==> config.mk <==
export PLATFORM = ihp-sg13g2
export DESIGN_NAME = noc_router
export DESIGN_NICKNAME = d
export VERILOG_FILES = /design/src/rtl/noc_router.sv
export SDC_FILE = /design/constraint.sdc
export NUM_CORES = 1
export LEC_CHECK = 0
export BUFFER_PORTS_ARGS = -buffer_cell sg13g2_buf_2
export CAP_MARGIN = 10
export CORE_UTILIZATION = 40
export CTS_CLUSTER_DIAMETER = 80
export DETAILED_ROUTE_END_ITERATION = 10
export HOLD_SLACK_MARGIN = 0.03
export MAX_ROUTING_LAYER = Metal4
export PLACE_DENSITY = 0.85
export SLEW_MARGIN = 25
export SYNTH_ARGS = -nofsm -noshare
export SYNTH_HDL_FRONTEND = slang
export SYNTH_SLANG_ARGS = --single-unit
==> constraint.sdc <==
create_clock -name clk -period 1.35 [get_ports clk]
set_input_delay 0.135 -clock clk [delete_from_list [all_inputs] [get_ports clk]]
set_output_delay 0.135 -clock clk [all_outputs]
set_load 0.05 [all_outputs]
==> src/rtl/noc_router.sv <==
// Even-odd turn-model route computation for one 2-D mesh hop.
// Picks an output port for the flit and forwards its payload, both registered.
module noc_router #(
  parameter int unsigned WIDTH  = 32,
  parameter int unsigned X_SIZE = 4,
  parameter int unsigned Y_SIZE = 4,
  parameter int unsigned X_BITS = $clog2(X_SIZE),
  parameter int unsigned Y_BITS = $clog2(Y_SIZE)
) (
  input  logic              clk,
  input  logic              rst,
  input  logic [WIDTH-1:0]  data_in,
  input  logic [X_BITS-1:0] current_x,
  input  logic [Y_BITS-1:0] current_y,
  input  logic [X_BITS-1:0] dest_x,
  input  logic [Y_BITS-1:0] dest_y,
  output logic [WIDTH-1:0]  data_out,
  output logic [2:0]        direction
);

  localparam logic [2:0] DIR_LOCAL   = 3'b000;
  localparam logic [2:0] DIR_NORTH   = 3'b001;
  localparam logic [2:0] DIR_EAST    = 3'b010;
  localparam logic [2:0] DIR_SOUTH   = 3'b011;
  localparam logic [2:0] DIR_WEST    = 3'b100;
  localparam logic [2:0] DIR_INVALID = 3'b111;

  // One extra bit so that SIZE itself is representable when it is a power of 2
  localparam logic [X_BITS:0] X_LIM = (X_BITS + 1)'(X_SIZE);
  localparam logic [Y_BITS:0] Y_LIM = (Y_BITS + 1)'(Y_SIZE);

  logic       invalid_c;
  logic [2:0] vertical_c;
  logic [2:0] route_c;

  always_comb begin
    invalid_c = ({1'b0, current_x} >= X_LIM) || ({1'b0, dest_x} >= X_LIM) ||
                ({1'b0, current_y} >= Y_LIM) || ({1'b0, dest_y} >= Y_LIM);
    vertical_c = (dest_y > current_y) ? DIR_NORTH : DIR_SOUTH;
  end

  // Even columns may not turn E->N/S; odd columns may not turn N/S->W
  always_comb begin
    route_c = DIR_LOCAL;
    if (invalid_c) begin
      route_c = DIR_INVALID;
    end else if (dest_x == current_x) begin
      route_c = (dest_y == current_y) ? DIR_LOCAL : vertical_c;
    end else if (dest_x > current_x) begin
      if (dest_y == current_y)  route_c = DIR_EAST;
      else if (current_x[0])    route_c = vertical_c;
      else                      route_c = DIR_EAST;
    end else begin
      if (dest_y == current_y)  route_c = DIR_WEST;
      else if (!current_x[0])   route_c = vertical_c;
      else                      route_c = DIR_WEST;
    end
  end

  always_ff @(posedge clk or negedge rst) begin
    if (!rst) begin
      data_out  <= '0;
      direction <= DIR_LOCAL;
    end else begin
      direction <= route_c;
      data_out  <= (route_c == DIR_INVALID) ? '0 : data_in;
    end
  end

endmodule

==> results_dict.tcl, run 1 <==
set metrics [dict create \
    run_status "finished, final reports clean" \
    finalNonFillerCells 185 \
    synthSimpleGateAreaFrac_pct 8.41 \
    relSlewSlack_pct 91.3 \
    antenna_found_initial 0 \
    rsz0062_at_grt "false" \
    worstPathCellList "buf_2" \
    grt_overflow_total 0 \
    portBuffers 76 \
    drv_fanout 0 \
    grt_pass1_vias 978 \
    start_kind "flip-flop" \
    syn_to_final_growth_pct 69.6 \
    cp_slowest_cell "dfrbpq_1" \
    routedWlPerCell_um 30.2 \
    num_rows 18 \
    core_area_um2 4700 \
    wl_metal4_um 93 \
    ant_nets 0 \
    final_core_util_pct 70.0 \
    drt-initial-drc-count 39 \
    clkTransAtPathRegs_ps 70 \
    antenna_cells 0 \
    cts_resized 0 \
    fin_area_um2 3290 \
    leakage_nw 122 \
    cp-end-kind "primary output" \
    final_common_cell "buf_2" \
    synth_xor_area_share_pct 0.748 \
    critPathTopFamily "flip-flops" \
    holdBufCountCts 32 \
    setup_tns_ps 0 \
    via_count 902 \
    start_util_pct 41.3 \
    worst_slew_pin_slew_ps 219 \
    cts_sinks 35 \
    critPathKind "reg2out" \
    wl_metal3_mm 2.65 \
    crit_required_ps 1220 \
    cts.path.max_buffers 2 \
    synth.mux.area_fraction_pct 0 \
    crit_buf_inv 1 \
    synth_comb_area_leader "simple AND/OR/NAND/NOR gates" \
    viasPerCell 4.88 \
    grt_pass1_wl_mm 8.11 \
    seqCellArea_um2 1710 \
    power_density_nw_per_um2 634 \
    maxCapViolCount 0 \
    cts_tree "built" \
    synth-compound-area-share_pct 2.24 \
    fin_nets 224 \
    synth_seq_area_share_pct 88.3 \
    cp.arrival_ps 600 \
    setup_ws_ps 613 \
    place_congestion 0.655 \
    synth_nets 101 \
    cp_max_fo 1 \
    drive_gt1_share_pct 47.0 \
    drv_slew 0 \
    wl_mm 5.58 \
    hold_class "in2async" \
    yosysWarnings 1 \
    syn-instance-count 59 \
    fp.dieH_um 105 \
    first_pass_iters 4 \
    synth_cell_type_count 16 \
    cts_buffers 9 \
    max_freq_mhz 1360 \
    clock-root-buffer "buf_2" \
    synth_area_um2 1940 \
    io_pins 77 \
    multiInputGateArea_um2 221 \
    place_area_um2 2660 \
    cts_setup_buffers 0 \
    htree_levels 3 \
    drc 0 \
    layout_common_cells "buf_2, dfrbpq_1, dlygate4sd3_1" \
    slowest_delay_ps 210 \
    setup_violations 0 \
    n_fill_cell 192 \
    grt_usage_pct 10.1 \
    grt_max_degree 9 \
    ir_drop_uv 2840 \
    dp_slack_ps 511 \
    die-area_um2 11000 \
    dpl.cell_count 139 \
    wl_metal2_mm 2.84 \
    hpwlAfterDp_mm 3.73 \
    die_w_um 105 \
    hold_violations 0 \
    post-route-min-period_ps 737 \
    synth.avg_cell_area_um2 32.9 \
    num_tap_cells 0 \
    min_period_over_period_pct 54.6 \
    ys_ff_latch 35 \
]
## flip-flops by register name, indices dropped and copies added (netlist names)
signal     count
data_out      32
direction      3
## per-layer routing
layer	vias up	global-route usage [%]	share of wire, %
Metal1	468	-	-
Metal5	-	-	0
Metal2	415	18.3	51
Metal3	19	11.6	47
Metal4	0	0	1.7
## area by class of cell
cell class,count,share of cell area [%]
clock buffers,9,2.48
clock inverters,5,0.826
inverters,1,0.165
multi-input cells,23,6.72
flip-flops and latches,35,52.1
repair buffers,112,37.7
## Yosys cell counts
master,n,area [um^2]
dfrbpq_1,35,1710
nand2b_1,4,36.3
nor2b_1,3,27.2
nand2_1,2,14.5
nor2_1,2,14.5
nor3_1,2,18.1
or2_1,2,18.1
a21oi_1,1,9.07
a221oi_1,1,14.5
a22oi_1,1,10.8
and2_1,1,9.07
inv_1,1,5.44
nor2b_2,1,12.7
o21ai_1,1,9.07
or3_1,1,12.7
xor2_1,1,14.5
## worst max-delay path by stage
stage | startpoint | end | slack, ps | depth (start not counted)
6_report | data_out[13]$_DFF_PN0_ | data_out[13] | 610 | 1
5_1_grt | data_out[8]$_DFF_PN0_ | data_out[8] | 570 | 1
4_1_cts | data_out[16]$_DFF_PN0_ | data_out[16] | 650 | 1
3_5_place_dp | rst | data_out[31]$_DFF_PN0_ | 510 | 3
3_3_place_gp | rst | data_out[2]$_DFF_PN0_ | 560 | 3
2_1_floorplan | dest_y[0] | direction[1]$_DFF_PN0_ | 730 | 4
## kinds of logic (layout without fill, tap and decap cells)
family / Yosys count / after routing
AND/OR/NAND/NOR: 18 / 18
buffers and inverters: 1 / 127
AO/OA/AOI/OAI: 4 / 4
flip-flops: 35 / 35
XOR/XNOR: 1 / 1
## where the power goes
| part | switching (mW) | total [mW] | internal (mW) |
|---|---|---|---|
| sequential | 0.0110 | 1.43 | 1.42 |
| clock | 0.235 | 0.378 | 0.143 |
| combinational | 0.158 | 0.282 | 0.124 |
## through the flow
step           total power, mW  hold slack [ps]
2_1_floorplan             1.56              167
3_3_place_gp              1.66              226
3_5_place_dp              1.67              226
4_1_cts                   2.07              140
5_1_grt                   2.16              115
6_report                  2.09              144
(Power assumes the default switching activity.)
==> run 2, diff against run 1 <==
--- a/config.mk
+++ b/config.mk
@@ -5,6 +5,7 @@
 export SDC_FILE = /design/constraint.sdc
 export NUM_CORES = 1
 export LEC_CHECK = 0
+export ABC_AREA = 1
 export BUFFER_PORTS_ARGS = -buffer_cell sg13g2_buf_2
 export CAP_MARGIN = 10
 export CORE_UTILIZATION = 40
@@ -12,7 +13,7 @@
 export DETAILED_ROUTE_END_ITERATION = 10
 export HOLD_SLACK_MARGIN = 0.03
 export MAX_ROUTING_LAYER = Metal4
-export PLACE_DENSITY = 0.85
+export PLACE_DENSITY = 0.84
 export SLEW_MARGIN = 25
 export SYNTH_ARGS = -nofsm -noshare
 export SYNTH_HDL_FRONTEND = slang
==> constraint.sdc (replaced) <==
create_clock -name clk -period 0.8 [get_ports clk]
set_input_delay 0.08 -clock clk [delete_from_list [all_inputs] [get_ports clk]]
set_output_delay 0.08 -clock clk [all_outputs]
set_load 0.05 [all_outputs]
==> run 2 against run 1 <==
Against the previous run:
- clock power rose by 120%
- design area up 4.8%
- non-clock buffer count increased by 1
- global-route usage shrank 0.36 points
- first-iteration DRC count rose by 33%
- wire length is 0.52% higher
- sequential power increased by 69%
==> results_dict.tcl, run 2 <==
set metrics [dict create \
    run_status "finished, final reports clean" \
    start_util_pct 42.2 \
    via_count 909 \
    clock-root-buffer "buf_4" \
    ir_drop_uv 6770 \
    worstPathCellList "buf_2" \
    antenna_cells 0 \
    antenna_found_initial 0 \
    regMostFlops "data_out" \
    wl_metal3_mm 2.34 \
    worst_slew_pin_slew_ps 222 \
    routedWlPerCell_um 28.6 \
    cp-end-kind "primary output" \
    rsz0062_at_grt "false" \
    relSlewSlack_pct 91.2 \
    wl_mm 5.61 \
    layout_common_cells "buf_2, dfrbpq_1, dlygate4sd3_1" \
    grt_pass1_vias 982 \
    num_tap_cells 0 \
    setup_tns_ps 0 \
    cp.arrival_ps 560 \
    largest_reg_flops 32 \
    n_fill_cell 195 \
    viasPerCell 4.64 \
    critPathTopFamily "flip-flops" \
    syn-instance-count 69 \
    io_pins 77 \
    whs_ps 93.4 \
    cts.path.max_buffers 2 \
    setup_violations 0 \
    yosysWarnings 1 \
    leakage_nw 123 \
    grt_overflow_total 0 \
    final_common_cell "buf_2" \
    critPathKind "reg2out" \
    cts_tree "built" \
    start_kind "flip-flop" \
    grt_usage_pct 9.79 \
    place_congestion 0.643 \
    core_area_um2 4830 \
    drc 0 \
    synth_cell_type_count 15 \
    hold_violations 0 \
    die_w_um 106 \
    fin_nets 235 \
    syn_to_final_growth_pct 69.1 \
    first_pass_iters 4 \
    synth.avg_cell_area_um2 29.6 \
    grt_pass1_wl_mm 8.11 \
    fp.dieH_um 106 \
    synth_nets 111 \
    cp_max_fo 1 \
    drv_fanout 0 \
    min_period_over_period_pct 79.9 \
    slowest_delay_ps 190 \
    cts_setup_buffers 0 \
    crit_buf_inv 1 \
    post-route-min-period_ps 639 \
    yosys_most_used_dff "dfrbpq_1" \
    ys_ff_latch 35 \
    wl_metal4_um 88 \
    maxCapViolCount 0 \
    hpwlAfterDp_mm 3.90 \
    synth_top_area_share_pct 84.0 \
    grt_max_degree 9 \
    drt-initial-drc-count 52 \
    clkTransAtPathRegs_ps 40 \
    cts_buffers 9 \
    synth_seq_area_share_pct 84.0 \
    num_rows 18 \
    power_density_nw_per_um2 1090 \
    synth.most_common_cell "dfrbpq_1" \
    drv_slew 0 \
    top_regs "data_out (32), direction (3)" \
    cp_slowest_cell "dfrbpq_1" \
    drive_gt1_share_pct 55.1 \
    max_freq_mhz 1570 \
    die-area_um2 11300 \
    portBuffers 76 \
    hold_class "in2async" \
    crit_required_ps 720 \
    synth_area_leader_cell "dfrbpq_1" \
    wl_metal2_mm 3.18 \
    ant_nets 0 \
    synthTopCellsByArea "dfrbpq_1, nand2_2, nor2_2" \
    cts_sinks 35 \
    yosys-top-cells-count "dfrbpq_1, nand2_2, nor2_2" \
    synth_area_um2 2040 \
    htree_levels 3 \
]
## run 2: worst paths after layout
| check | start | to | cells past startpoint |
|---|---|---|---|
| max in group asynchronous | rst | data_out[6]$_DFF_PN0_ | 2 |
| min in group clk | current_x[0] | direction[2]$_DFF_PN0_ | 3 |
| setup / recovery | data_out[26]$_DFF_PN0_ | data_out[26] | 1 |
| hold / removal | rst | data_out[23]$_DFF_PN0_ | 1 |
## run 2: cell type report
| type | instances | area (um^2) | share of cell area (%) |
|---|---|---|---|
| clock inverter | 5 | 27.2 | 0.789 |
| timing repair buffer | 113 | 1250 | 36.3 |
| clock buffer | 9 | 131 | 3.79 |
| sequential | 35 | 1710 | 49.7 |
| inverter | 9 | 68.9 | 2.00 |
| multi-input combinational | 25 | 258 | 7.47 |
## run 2: logic make-up (layout without fill, tap and decap cells)
kind of cell / count (synthesis) / in the layout / share of synthesized area [%]
AO/OA/AOI/OAI: 3 / 3 / 1.60
buffers and inverters: 9 / 136 / 3.38
flip-flops: 35 / 35 / 84.0
AND/OR/NAND/NOR: 22 / 22 / 11.0
## run 2: power breakdown
group,internal [mW],switching (mW)
clock network,0.431,0.414
registers,2.40,0.0181
logic,0.218,0.286
total,3.05,0.717
## run 2: metrics by stage
stage                     instance area (um^2)  util [%]  setup WS (ps)  total power, mW  cells
final                                     3450      71.4            161             3.77    196
after global routing                      3450      71.4            120             3.90    196
after CTS                                 3450      71.4            163             3.75    196
after detailed placement                  2770      57.3            112             2.85    150
after global placement                    2770      57.3            164             2.83    150
after floorplan                           2040         -            258             2.66     69
## run 2: timing repair
action | 4_1_cts | 5_1_grt
hold endpoints to repair | 32 | 0
hold buffers | 32 | 0
gates resized for setup | 0 | 0
## run 2: per-layer routing
metal | GRT usage (%) | vias up | share of wire [%]
Metal4 | 0 | 0 | 1.6
Metal3 | 9.52 | 18 | 42
Metal2 | 19.9 | 402 | 57
Metal1 | - | 489 | -
Metal5 | - | - | 0
==> run 3, diff against run 2 <==
--- a/config.mk
+++ b/config.mk
@@ -5,7 +5,7 @@
 export SDC_FILE = /design/constraint.sdc
 export NUM_CORES = 1
 export LEC_CHECK = 0
-export ABC_AREA = 1
+export ABC_AREA = 0
 export BUFFER_PORTS_ARGS = -buffer_cell sg13g2_buf_2
 export CAP_MARGIN = 10
 export CORE_UTILIZATION = 40
@@ -13,7 +13,7 @@
 export DETAILED_ROUTE_END_ITERATION = 10
 export HOLD_SLACK_MARGIN = 0.03
 export MAX_ROUTING_LAYER = Metal4
-export PLACE_DENSITY = 0.84
+export PLACE_DENSITY = 0.85
 export SLEW_MARGIN = 25
 export SYNTH_ARGS = -nofsm -noshare
 export SYNTH_HDL_FRONTEND = slang
==> run 3 against run 2 <==
Against the previous run:
- wire length increased by 2.5%
- sequential power about the same
- combinational power decreased by 4.2%
- clock power decreased by 25%
- largest cell class unchanged
- largest power group unchanged
==> results_dict.tcl, run 3 (same netlist as run 1, synthesis figures left out) <==
set metrics [dict create \
    hold_violations 0 \
    antenna_found_initial 0 \
    fp.dieH_um 105 \
    hpwlAfterDp_mm 3.90 \
    crit_required_ps 720 \
    clkTransAtPathRegs_ps 60 \
    cp-end-kind "primary output" \
    first_pass_iters 4 \
    num_tap_cells 0 \
    routedWlPerCell_um 30.9 \
    slowest_delay_ps 210 \
    grt_overflow_total 0 \
    drt-initial-drc-count 26 \
    dpl.cell_count 140 \
    wl_mm 5.75 \
    setup_tns_ps 0 \
    io_pins 77 \
    fin_area_um2 3300 \
    setup_ws_ps 130 \
    grt_pass1_vias 1023 \
    antenna_cells 0 \
    layout_common_cells "buf_2, dfrbpq_1, dlygate4sd3_1" \
    die-area_um2 11000 \
    wl_metal4_um 71 \
    largest_reg_flops 32 \
    whs_ps 95.9 \
    cts_setup_buffers 0 \
    grt_max_degree 9 \
    crit_buf_inv 1 \
    cts.path.max_buffers 2 \
    fin_nets 225 \
    critPathTopFamily "flip-flops" \
    setup_violations 0 \
    regMostFlops "data_out" \
    grt_usage_pct 10.8 \
    cts_buffers 9 \
    start_kind "flip-flop" \
    wl_metal2_mm 2.97 \
    place_congestion 0.657 \
    run_status "finished, final reports clean" \
    worst_slew_pin_slew_ps 223 \
    ir_drop_uv 4800 \
    n_fill_cell 185 \
    maxCapViolCount 0 \
    wl_metal3_mm 2.71 \
    critPathKind "reg2out" \
    finalNonFillerCells 186 \
    post-route-min-period_ps 670 \
    worstPathCellList "buf_2" \
    die_w_um 105 \
    seqCellArea_um2 1710 \
    top_regs "data_out (32), direction (3)" \
    drv_slew 0 \
    hold_class "in2reg" \
    drive_gt1_share_pct 46.2 \
    cts_tree "built" \
    leakage_nw 123 \
    grt_pass1_wl_mm 8.64 \
    total_power_mw 3.52 \
    via_count 960 \
    cp_slowest_cell "dfrbpq_1" \
    clock-root-buffer "buf_2" \
    num_rows 18 \
    start_util_pct 41.3 \
    dp_slack_ps 95.7 \
    rsz0062_at_grt "false" \
    power_density_nw_per_um2 1070 \
    cts_sinks 35 \
    core_area_um2 4700 \
    place_area_um2 2670 \
    viasPerCell 5.16 \
    final_core_util_pct 70.1 \
    ant_nets 0 \
    drc 0 \
    relSlewSlack_pct 91.1 \
    min_period_over_period_pct 83.7 \
    final_common_cell "buf_2" \
    cp_max_fo 1 \
    max_freq_mhz 1490 \
    portBuffers 76 \
    htree_levels 3 \
    syn_to_final_growth_pct 69.9 \
    multiInputGateArea_um2 221 \
    drv_fanout 0 \
    cp.arrival_ps 590 \
]
-- run 3: cell count changes in the layout (fill, tap and decap cells not counted), sizes merged, moves of 2 or more --
cell / delta
inv: -8
nand2: -8
nand2b: +2
nor2: -5
nor2b: +2
nor3: +2
-- run 3: metal layers --
metal	part of all wire (%)	track usage (%)	up-vias
Metal5	0	-	-
Metal4	1.2	0	0
Metal3	47	11.7	20
Metal2	52	20.4	469
Metal1	-	-	471
-- run 3: area by class of cell --
| type | count | share of cell area [%] |
|---|---|---|
| Sequential cell | 35 | 52.0 |
| Timing Repair Buffer | 113 | 37.8 |
| Multi-Input combinational cell | 23 | 6.71 |
| Clock buffer | 9 | 2.48 |
| Clock inverter | 5 | 0.825 |
| Inverter | 1 | 0.165 |
-- run 3: repair_timing --
action | 4_1_cts | 5_1_grt
hold endpoints to repair | 32 | 0
hold buffers | 32 | 0
gates resized for setup | 0 | 0
-- run 3: worst paths after layout --
check	from	cells after the start	to	slack, ps
worst min-delay path	current_x[0]	3	direction[0]$_DFF_PN0_	100
max in group asynchronous	rst	2	data_out[26]$_DFF_PN0_	460
worst max-delay path	data_out[0]$_DFF_PN0_	1	data_out[0]	130
min in group asynchronous	rst	2	data_out[0]$_DFF_PN0_	230
-- run 3: where the power goes --
group	total [mW]	switching (mW)	internal (mW)
Clock	0.630	0.389	0.241
Sequential	2.41	0.0185	2.39
Combinational	0.482	0.272	0.210
